<file path="src/rtl/vga_timing_pkg.sv">
// Shared VGA timing defaults and lock-state encoding for the sync generator
// and the sync decoder.
package vga_timing_pkg;

  localparam int H_TOTAL_DEF     = 800;
  localparam int H_SYNC_DEF      = 96;
  localparam int H_BP_DEF        = 48;
  localparam int H_ACTIVE_DEF    = 640;
  localparam int V_TOTAL_DEF     = 525;
  localparam int V_SYNC_DEF      = 2;
  localparam int V_BP_DEF        = 33;
  localparam int V_ACTIVE_DEF    = 480;
  localparam int LOCK_FRAMES_DEF = 2;

  typedef enum logic [1:0] {
    ST_SEARCH  = 2'd0,
    ST_ACQUIRE = 2'd1,
    ST_LOCKED  = 2'd2
  } sync_state_t;

  // True when pos lies in [lo, lo+len).
  function automatic logic in_window(input logic [15:0] pos,
                                     input logic [15:0] lo,
                                     input logic [15:0] len);
    return (pos >= lo) && (pos < (lo + len));
  endfunction

endpackage

</file>
<file path="src/rtl/sync_edge_detect.sv">
// Two-flop synchronizer for one active-low sync line plus a leading (falling)
// edge detector evaluated only on pixel-strobe cycles.
module sync_edge_detect (
  input  logic board_clk,
  input  logic reset,
  input  logic pix_en,
  input  logic sync_n,
  output logic lead_edge
);

  logic meta_q, meta_d;
  logic sync_q, sync_d;
  logic prev_q, prev_d;

  always_comb begin
    meta_d    = sync_n;
    sync_d    = meta_q;
    prev_d    = prev_q;
    lead_edge = 1'b0;
    if (pix_en) begin
      // Edge is judged against the level seen on the previous pixel strobe.
      prev_d    = sync_q;
      lead_edge = prev_q && !sync_q;
    end
  end

  always_ff @(posedge board_clk or posedge reset) begin
    if (reset) begin
      meta_q <= 1'b1;
      sync_q <= 1'b1;
      prev_q <= 1'b1;
    end else begin
      meta_q <= meta_d;
      sync_q <= sync_d;
      prev_q <= prev_d;
    end
  end

endmodule

</file>
<file path="src/rtl/vga_sync_decoder.sv">
// Recovers pixel position from incoming VGA sync lines, checks line and frame
// lengths, and tracks lock through a SEARCH -> ACQUIRE -> LOCKED state machine.
module vga_sync_decoder
  import vga_timing_pkg::*;
#(
  parameter int H_TOTAL     = H_TOTAL_DEF,
  parameter int H_SYNC      = H_SYNC_DEF,
  parameter int H_BP        = H_BP_DEF,
  parameter int H_ACTIVE    = H_ACTIVE_DEF,
  parameter int V_TOTAL     = V_TOTAL_DEF,
  parameter int V_SYNC      = V_SYNC_DEF,
  parameter int V_BP        = V_BP_DEF,
  parameter int V_ACTIVE    = V_ACTIVE_DEF,
  parameter int LOCK_FRAMES = LOCK_FRAMES_DEF
) (
  input  logic       board_clk,
  input  logic       reset,
  input  logic       pix_en,
  input  logic       vga_h_sync,
  input  logic       vga_v_sync,
  output logic [9:0] pix_x,
  output logic [9:0] pix_y,
  output logic       in_display,
  output logic       locked,
  output logic       frame_start,
  output logic       sync_err,
  output logic [7:0] err_count
);

  localparam int HCW     = $clog2(2 * H_TOTAL);
  localparam int GW      = (LOCK_FRAMES > 1) ? $clog2(LOCK_FRAMES) : 1;
  localparam int H_START = H_SYNC + H_BP;
  localparam int V_START = V_SYNC + V_BP;
  localparam logic [HCW-1:0] H_LAST = HCW'(H_TOTAL - 1);
  localparam logic [HCW-1:0] H_MAX  = HCW'(2 * H_TOTAL - 1);
  localparam logic [HCW-1:0] H_PRE  = HCW'(2 * H_TOTAL - 2);
  localparam logic [9:0]     V_LAST = 10'(V_TOTAL - 1);
  localparam logic [GW-1:0]  G_LAST = GW'(LOCK_FRAMES - 1);

  logic h_edge, v_edge;

  sync_edge_detect u_hsync_edge (
    .board_clk (board_clk),
    .reset     (reset),
    .pix_en    (pix_en),
    .sync_n    (vga_h_sync),
    .lead_edge (h_edge)
  );

  sync_edge_detect u_vsync_edge (
    .board_clk (board_clk),
    .reset     (reset),
    .pix_en    (pix_en),
    .sync_n    (vga_v_sync),
    .lead_edge (v_edge)
  );

  logic [HCW-1:0] h_cnt_q, h_cnt_d;
  logic [9:0]     v_cnt_q, v_cnt_d;
  logic           vs_pend_q, vs_pend_d;
  logic           h_valid_q, h_valid_d;
  sync_state_t    state_q, state_d;
  logic [GW-1:0]  good_q, good_d;

  logic [9:0] pix_x_q, pix_x_d;
  logic [9:0] pix_y_q, pix_y_d;
  logic       in_display_q, in_display_d;
  logic       locked_q, locked_d;
  logic       frame_start_q, frame_start_d;
  logic       sync_err_q, sync_err_d;
  logic [7:0] err_count_q, err_count_d;

  logic line_err, frame_err, frame_evt, err_hit;
  logic h_vis, v_vis;

  // Position counters and raw timing-error detection.
  always_comb begin
    h_cnt_d   = h_cnt_q;
    v_cnt_d   = v_cnt_q;
    vs_pend_d = vs_pend_q;
    line_err  = 1'b0;
    frame_err = 1'b0;
    frame_evt = 1'b0;
    if (pix_en) begin
      if (h_edge) begin
        line_err = h_valid_q && (h_cnt_q != H_LAST);
        h_cnt_d  = '0;
        // A vsync edge on this very strobe counts as already pending.
        if (vs_pend_q || v_edge) begin
          frame_evt = 1'b1;
          frame_err = (v_cnt_q != V_LAST);
          v_cnt_d   = '0;
          vs_pend_d = 1'b0;
        end else if (v_cnt_q != 10'h3FF) begin
          v_cnt_d = v_cnt_q + 10'd1;
        end
      end else begin
        if (v_edge) begin
          vs_pend_d = 1'b1;
        end
        if (h_cnt_q != H_MAX) begin
          h_cnt_d  = h_cnt_q + 1'b1;
          line_err = (h_cnt_q == H_PRE);
        end
      end
    end
  end

  // Lock state machine; errors only matter once a frame has been seen.
  always_comb begin
    state_d   = state_q;
    good_d    = good_q;
    h_valid_d = h_valid_q;
    err_hit   = (line_err || frame_err) && (state_q != ST_SEARCH);
    if (pix_en && h_edge) begin
      h_valid_d = 1'b1;
    end
    unique case (state_q)
      ST_SEARCH: begin
        if (frame_evt) begin
          state_d = ST_ACQUIRE;
          good_d  = '0;
        end
      end
      ST_ACQUIRE: begin
        if (err_hit) begin
          state_d = ST_SEARCH;
        end else if (frame_evt) begin
          if (good_q == G_LAST) begin
            state_d = ST_LOCKED;
          end else begin
            good_d = good_q + 1'b1;
          end
        end
      end
      ST_LOCKED: begin
        if (err_hit) begin
          state_d = ST_SEARCH;
        end
      end
      default: begin
        state_d = ST_SEARCH;
      end
    endcase
    // The next line measured after dropping to SEARCH starts from an unknown phase.
    if (err_hit) begin
      h_valid_d = 1'b0;
    end
  end

  // Outputs track the post-strobe counter values so they land one clock later.
  always_comb begin
    h_vis         = in_window(16'(h_cnt_d), 16'(H_START), 16'(H_ACTIVE));
    v_vis         = in_window(16'(v_cnt_d), 16'(V_START), 16'(V_ACTIVE));
    pix_x_d       = '0;
    pix_y_d       = '0;
    if (h_vis && v_vis) begin
      pix_x_d = 10'(h_cnt_d - HCW'(H_START));
      pix_y_d = v_cnt_d - 10'(V_START);
    end
    locked_d      = (state_d == ST_LOCKED);
    in_display_d  = h_vis && v_vis && locked_d;
    frame_start_d = frame_evt;
    sync_err_d    = err_hit;
    err_count_d   = err_count_q;
    if (err_hit && (err_count_q != 8'hFF)) begin
      err_count_d = err_count_q + 8'd1;
    end
  end

  always_ff @(posedge board_clk or posedge reset) begin
    if (reset) begin
      h_cnt_q       <= '0;
      v_cnt_q       <= '0;
      vs_pend_q     <= 1'b0;
      h_valid_q     <= 1'b0;
      state_q       <= ST_SEARCH;
      good_q        <= '0;
      pix_x_q       <= '0;
      pix_y_q       <= '0;
      in_display_q  <= 1'b0;
      locked_q      <= 1'b0;
      frame_start_q <= 1'b0;
      sync_err_q    <= 1'b0;
      err_count_q   <= '0;
    end else begin
      h_cnt_q       <= h_cnt_d;
      v_cnt_q       <= v_cnt_d;
      vs_pend_q     <= vs_pend_d;
      h_valid_q     <= h_valid_d;
      state_q       <= state_d;
      good_q        <= good_d;
      pix_x_q       <= pix_x_d;
      pix_y_q       <= pix_y_d;
      in_display_q  <= in_display_d;
      locked_q      <= locked_d;
      frame_start_q <= frame_start_d;
      sync_err_q    <= sync_err_d;
      err_count_q   <= err_count_d;
    end
  end

  assign pix_x       = pix_x_q;
  assign pix_y       = pix_y_q;
  assign in_display  = in_display_q;
  assign locked      = locked_q;
  assign frame_start = frame_start_q;
  assign sync_err    = sync_err_q;
  assign err_count   = err_count_q;

endmodule

</file>
<file path="config.mk">
export PLATFORM = asap7
export DESIGN_NAME = vga_sync_decoder
export DESIGN_NICKNAME = d
export VERILOG_FILES = /design/src/rtl/vga_timing_pkg.sv /design/src/rtl/sync_edge_detect.sv /design/src/rtl/vga_sync_decoder.sv
export SDC_FILE = /design/constraint.sdc
export NUM_CORES = 1
export LEC_CHECK = 0
export ABC_AREA = 1
export BUFFER_PORTS_ARGS = -buffer_cell BUFx4_ASAP7_75t_R
export CELL_PAD_IN_SITES_DETAIL_PLACEMENT = 1
export CELL_PAD_IN_SITES_GLOBAL_PLACEMENT = 1
export CORE_MARGIN = 1.2
export CORE_UTILIZATION = 50
export CORNER = TC
export CTS_BUF_LIST = BUFx2_ASAP7_75t_R BUFx4_ASAP7_75t_R BUFx8_ASAP7_75t_R
export CTS_CLUSTER_SIZE = 10
export DETAILED_ROUTE_END_ITERATION = 10
export GPL_ROUTABILITY_DRIVEN = 1
export PLACE_DENSITY_LB_ADDON = 0.1
export SLEW_MARGIN = 5
export SYNTH_ARGS = -nofsm -noshare
export SYNTH_HDL_FRONTEND = slang
export SYNTH_SLANG_ARGS = --single-unit
</file>
<file path="constraint.sdc">
# times in ps, capacitances in fF
create_clock -name board_clk -period 910 [get_ports board_clk]
set_input_delay 182 -clock board_clk [delete_from_list [all_inputs] [get_ports board_clk]]
set_output_delay 182 -clock board_clk [all_outputs]
set_load 5 [all_outputs]
</file>
==> results of run 1 <==
==> registers in the layout (all words and copies together) (netlist names), 8 cells and up <==
name       flops
err_count      8
h_cnt_q       11
pix_x         10
pix_y          9
v_cnt_q       10
==> critical path, delay by kind of cell <==
| kind | cells | cell delay (ps) |
|---|---|---|
| AOI/OAI and AO/OA | 3 | 119 |
| buffers and inverters | 3 | 104 |
| and+or+nand+nor | 5 | 165 |
==> power by group <==
group	switching, uW	leakage, uW	internal, uW	total, uW
Clock	29.0	0.00166	23.9	52.9
Combinational	43.6	0.0365	33.1	76.7
Sequential	11.4	0.00949	69.3	80.7
Total	83.9	0.0477	126	210
==> logic make-up (layout without fill, tap and decap cells) <==
family,count (synthesis),count (layout),share of synthesized area
AOI/OAI and AO/OA,66,66,0.134
buffers and inverters,94,132,0.0909
DFF,62,62,0.409
other,2,63,0.00152
xor gates and xnor gates,19,19,0.0531
and+or+nand+nor,159,159,0.312
==> final cells by class <==
cell class              instances  area share
multi-input cells             244       0.434
tie cells                      63      0.0418
clock buffers                  11      0.0177
flip-flops and latches         62       0.357
clock inverters                 4     0.00420
repair buffers                 36      0.0555
well taps                      78      0.0345
inverters                      81      0.0555
==> path summary, 6_finish.rpt <==
path	depth (start not counted)	start	endpoint	slack (ps)
hold reg to reg	1	u_hsync_edge.meta_q	u_hsync_edge.sync_q	46
setup / recovery	11	pix_en	pix_x[4]	379
max in group asynchronous	3	reset	u_vsync_edge.meta_q	633
min in group asynchronous	3	reset	pix_x[6]	178
hold / removal	1	u_hsync_edge.meta_q	u_hsync_edge.sync_q	46
setup reg to reg	10	u_hsync_edge.sync_q	pix_x[4]	453
==> stage by stage <==
step / cell area, sq um / power, uW / hold WS (ps)
finish: 65.9 / 210 / 46.2
global route: 65.9 / 219 / 50.2
CTS: 65.9 / 212 / 46.9
detailed placement: 64.5 / 160 / 47.7
global placement: 64.5 / 159 / 47.1
floorplan: 60.1 / 144 / 46.6
==> cells in the final DEF (no fill, tap or decap), drive strengths merged, types with 2 or more instances in the layout <==
| cell | n |
|---|---|
| BUF | 47 |
| AND3 | 7 |
| XOR2 | 17 |
| OA21 | 3 |
| AO21 | 8 |
| AND5 | 2 |
| OR3 | 3 |
| AOI21 | 30 |
| TIEHI | 62 |
| XNOR2 | 2 |
| AND2 | 21 |
| NOR3 | 27 |
| INV | 85 |
| NOR2 | 44 |
| NAND3 | 9 |
| DFFASRHQN | 62 |
| NAND2 | 44 |
| OAI21 | 21 |
==> per-layer routing <==
metal  global-route usage  wire (um)  up-vias
M3                  0.154        509      129
M2                  0.172        419     1954
M4                 0.0171         53       21
M1                      -          -     1360
M7                      0          0        -
M5                 0.0234         20        0
M6                      0          0        0
==> results.tsv, run 1 <==
metric	value	unit
status	finished clean	
insertedDiodeCount	0	
max_stage_delay	89	ps
drive_gt1_frac	0.242	
cts.sinks	62	
place_congestion	0.540	
cts_resized	0	
ys_ff_latch	62	
critical_path_arrival	582	ps
drtIter0Drc	41	
route.detailed.drc	0	
ir_worst_vdd	2400	uV
cts_buffer_depth	2	
slew_violations	0	
grt_pass1_vias	3535	
finalNetCount	502	
dpl.cell_count	564	
start_util	0.513	
min_period_over_period	0.584	
relSlewSlack	0.369	
yosys_warnings	1	
cp_data_required_time	961	ps
synth_ff_type	DFFASRHQNx1	
grt-ovfl-total	0	
worst_slack	379	ps
cp-end-kind	register	
final_hold_viol_count	0	
drt_first_pass_iters	3	
fmax	1880	MHz
numCtsBuffers	9	
yosysTopAreaCell	DFFASRHQNx1	
htree_num_levels	3	
synth_area_per_cell	0.143	sq um
grt_max_degree	63	
die-area	172	sq um
yosys.cell_count.top_type	INVx1	
tightest_slew	202	ps
chipWidth	13.1	um
leakage	0.0477	uW
clock_latency	62	ps
synthTopCellsByArea	DFFASRHQNx1 41%, NOR3x1 7.0%, AOI21x1 6.1%	
utilization	0.588	
final.setup.tns	0	ps
cts_tree	built	
final-setup-viol-count	0	
postCtsSetupBuffers	0	
yosys-top-cells-count	75 x INVx1, 62 x DFFASRHQNx1, 38 x NAND2x1	
multi_input_area	28.6	sq um
row_count	39	
grt_pass1_wl	1710	um
syn_inst	402	
viasPerCell	5.98	
ios	37	
ant_nets	0	
vias	3464	
p_per_area	3190	nW/um^2
cp_max_fo	20	
hp-class	register to register	
die_h	13.1	um
layout_min_cycle_time	531	ps
track_usage	0.0752	
slowest_stage	OA31x2	
holdBufCountCts	0	
crit_chain	BUFx4 > NAND3x2 > INVx2 > AND2x2 > INVx3 > OAI21x1 > NOR2x2 > AOI21x1 > NAND2x1 > OA31x2 > NOR3x1	
ys_async_sr_fraction	1.00	
area_growth	14.8	%
dpl_worst_slack	312	ps
netlist.area_leader.share	0.409	
ys_types	34	
syn_area	57.4	sq um
critical_path_class	input pin to register	
post-dp-hpwl	787	um
wl	1000	um
seq_area_frac_synth	0.409	
clkTransAtPathRegs	20	ps
coreArea	112	sq um
layoutNonFillerInstCount	579	
fillers	829	
wire_per_inst	1.73	um
critPathLaunchType	input pin	
cts_root_buf	BUFx4	
maxCapViolCount	0	
port_buffers	35	
rsz0062_at_grt	no	
skew	4.58	ps
regArea	23.5	sq um
Power figures use the tool's default switching activity.
==> run 2: changes to the inputs <==
==> constraint.sdc (replaced) <==
# times in ps, capacitances in fF
create_clock -name board_clk -period 490 [get_ports board_clk]
set_input_delay 98 -clock board_clk [delete_from_list [all_inputs] [get_ports board_clk]]
set_output_delay 98 -clock board_clk [all_outputs]
set_load 5 [all_outputs]
==> run 2 against run 1 <==
  * Final area increased by 0.53%
  * Setup slack got worse by 330 ps
  * Via count increased by 0.89%
  * Die area unchanged
  * Global-route usage about the same
  * Power increased by 86%
  * Sequential cell count unchanged
  * Highest routed layer unchanged
==> results.tsv, run 2 (same netlist as run 1, synthesis figures left out) <==
metric	value	unit	change
fmax	2250	MHz	
rr_worst_depth	11		+1
cp-end-kind	register		
insertedDiodeCount	0		unchanged
grt_pass1_vias	3478		-1.6%
track_usage	0.0749		-0.000361
rrSetupSlack	45	ps	-407 ps
cts_resized	0		unchanged
start_util	0.513		unchanged
die-area	172	sq um	unchanged
grt-ovfl-total	0		unchanged
cp_data_required_time	544	ps	-417 ps
drive_gt1_frac	0.248		+0.00601
vias	3495		+0.89%
die_h	13.1	um	unchanged
ios	37		unchanged
cts_buffer_depth	2		unchanged
cts.sinks	62		unchanged
critical_path_arrival	498	ps	-84 ps
holdBufCountCts	0		unchanged
grt_max_degree	43		-32%
coreArea	112	sq um	unchanged
leakage	0.0483	uW	+1.2%
final_hold_viol_count	0		unchanged
viasPerCell	5.99		+0.20%
slew_violations	0		unchanged
route.detailed.drc	0		unchanged
status	finished clean		
tightest_slew	191	ps	-10.9 ps
min_path_cells	1		unchanged
postCtsSetupBuffers	0		unchanged
design_area	66.3	sq um	+0.53%
place_congestion	0.551		+2.0%
port_buffers	35		unchanged
worstHoldStart	vga_v_sync		
finalNetCount	506		+0.80%
cts_tree	built		
drt_first_pass_iters	3		unchanged
maxCapViolCount	0		unchanged
cts_root_buf	BUFx4		
ir_worst_vdd	4290	uV	+79%
skew	4.17	ps	-0.406 ps
grt_pass1_wl	1710	um	-0.41%
min_period_over_period	0.908		
ant_nets	0		unchanged
clock_latency	62	ps	about the same
post-dp-hpwl	788	um	+0.11%
critPathLaunchType	register		
clkTransAtPathRegs	22	ps	+2 ps
wl_m3	507	um	-0.39%
largest_register	h_cnt_q		
wire_per_inst	1.70	um	-2.0%
largest_reg_flops	11		unchanged
r2r_start	v_cnt_q[4]		
relSlewSlack	0.403		+0.0342
wl_m4	55	um	+3.8%
final_common_cell	INVx1		
critical_path_class	register to register		
cp_max_fo	20		unchanged
reg2reg_to	pix_y[2]		
holdWs	41.3	ps	-4.84 ps
fillers	823		-0.72%
htree_num_levels	3		unchanged
final_cell_mix	74 x INVx1, 62 x DFFASRHQNx1, 62 x TIEHIx1		
area_growth	15.4	%	
numCtsBuffers	9		unchanged
chipWidth	13.1	um	unchanged
placed_cell_area	64.8	sq um	+0.54%
rsz0062_at_grt	no		
final.setup.tns	0	ps	unchanged
p_per_area	5910	nW/um^2	+85%
hp-class	input pin to register		
drtIter0Drc	70		+71%
wl	991	um	-1.3%
final-setup-viol-count	0		unchanged
drt-m2-wl	405	um	-3.3%
holdPathEnd	u_vsync_edge.meta_q		
row_count	39		unchanged
layout_min_cycle_time	445	ps	
[run 2: layout make-up]
| cell class | instances | area, sq um | area share |
|---|---|---|---|
| tie cells | 63 | 2.76 | 0.0416 |
| multi-input cells | 244 | 28.6 | 0.432 |
| flip-flops and latches | 62 | 23.5 | 0.355 |
| well taps | 78 | 2.27 | 0.0343 |
| clock inverters | 4 | 0.277 | 0.00418 |
| clock buffers | 11 | 1.17 | 0.0176 |
| repair buffers | 40 | 4.01 | 0.0605 |
| inverters | 81 | 3.66 | 0.0552 |
[run 2: layer usage]
layer | part of all wire | GRT usage | up-vias
M1 | - | - | 1368
M2 | 0.41 | 0.169 | 2005
M3 | 0.51 | 0.151 | 97
M4 | 0.055 | 0.0218 | 25
M5 | 0.023 | 0.0243 | 0
M6 | 0 | 0 | 0
M7 | 0 | 0 | -
[run 2: worst max-delay path, stage by stage (launching register included)]
cell	delay, ps
DFFASRHQNx1	87
NOR2x2	30
NAND2x2	27
NOR2x2	22
AOI21x1	34
AOI21x1	34
NAND2x2	35
NAND3x2	17
AOI21x1	20
NAND2x1	17
NAND2x2	75
NOR3x1	33
[run 2: worst max-delay path by stage]
stage | slack, ps | from | end | depth (start not counted)
CTS | 42 | v_cnt_q[0] | pix_x[4] | 11
floorplan | 91 | pix_en | pix_y[0] | 15
detailed placement | 25 | pix_en | pix_x[4] | 11
global placement | 32 | pix_en | pix_x[4] | 13
finish | 45 | v_cnt_q[4] | pix_y[2] | 11
global route | 24 | v_cnt_q[4] | pix_y[2] | 11
[run 2: through the flow]
| stage | cells | total power [uW] | worst slack (ps) | util |
|---|---|---|---|---|
| finish | 583 | 392 | 45.3 | 0.591 |
| global route | 583 | 407 | 24.2 | 0.591 |
| CTS | 583 | 396 | 42.1 | 0.591 |
| detailed placement | 568 | 297 | 24.8 | 0.579 |
| global placement | 568 | 295 | 32.2 | 0.579 |
| floorplan | 463 | 268 | 90.8 | - |
[run 2: power breakdown]
part	internal [uW]	switching [uW]	total, uW	leakage [uW]
clock network	44.6	54.9	99.6	0.00166
registers	129	21.3	150	0.00949
logic	62.2	80.1	142	0.0371
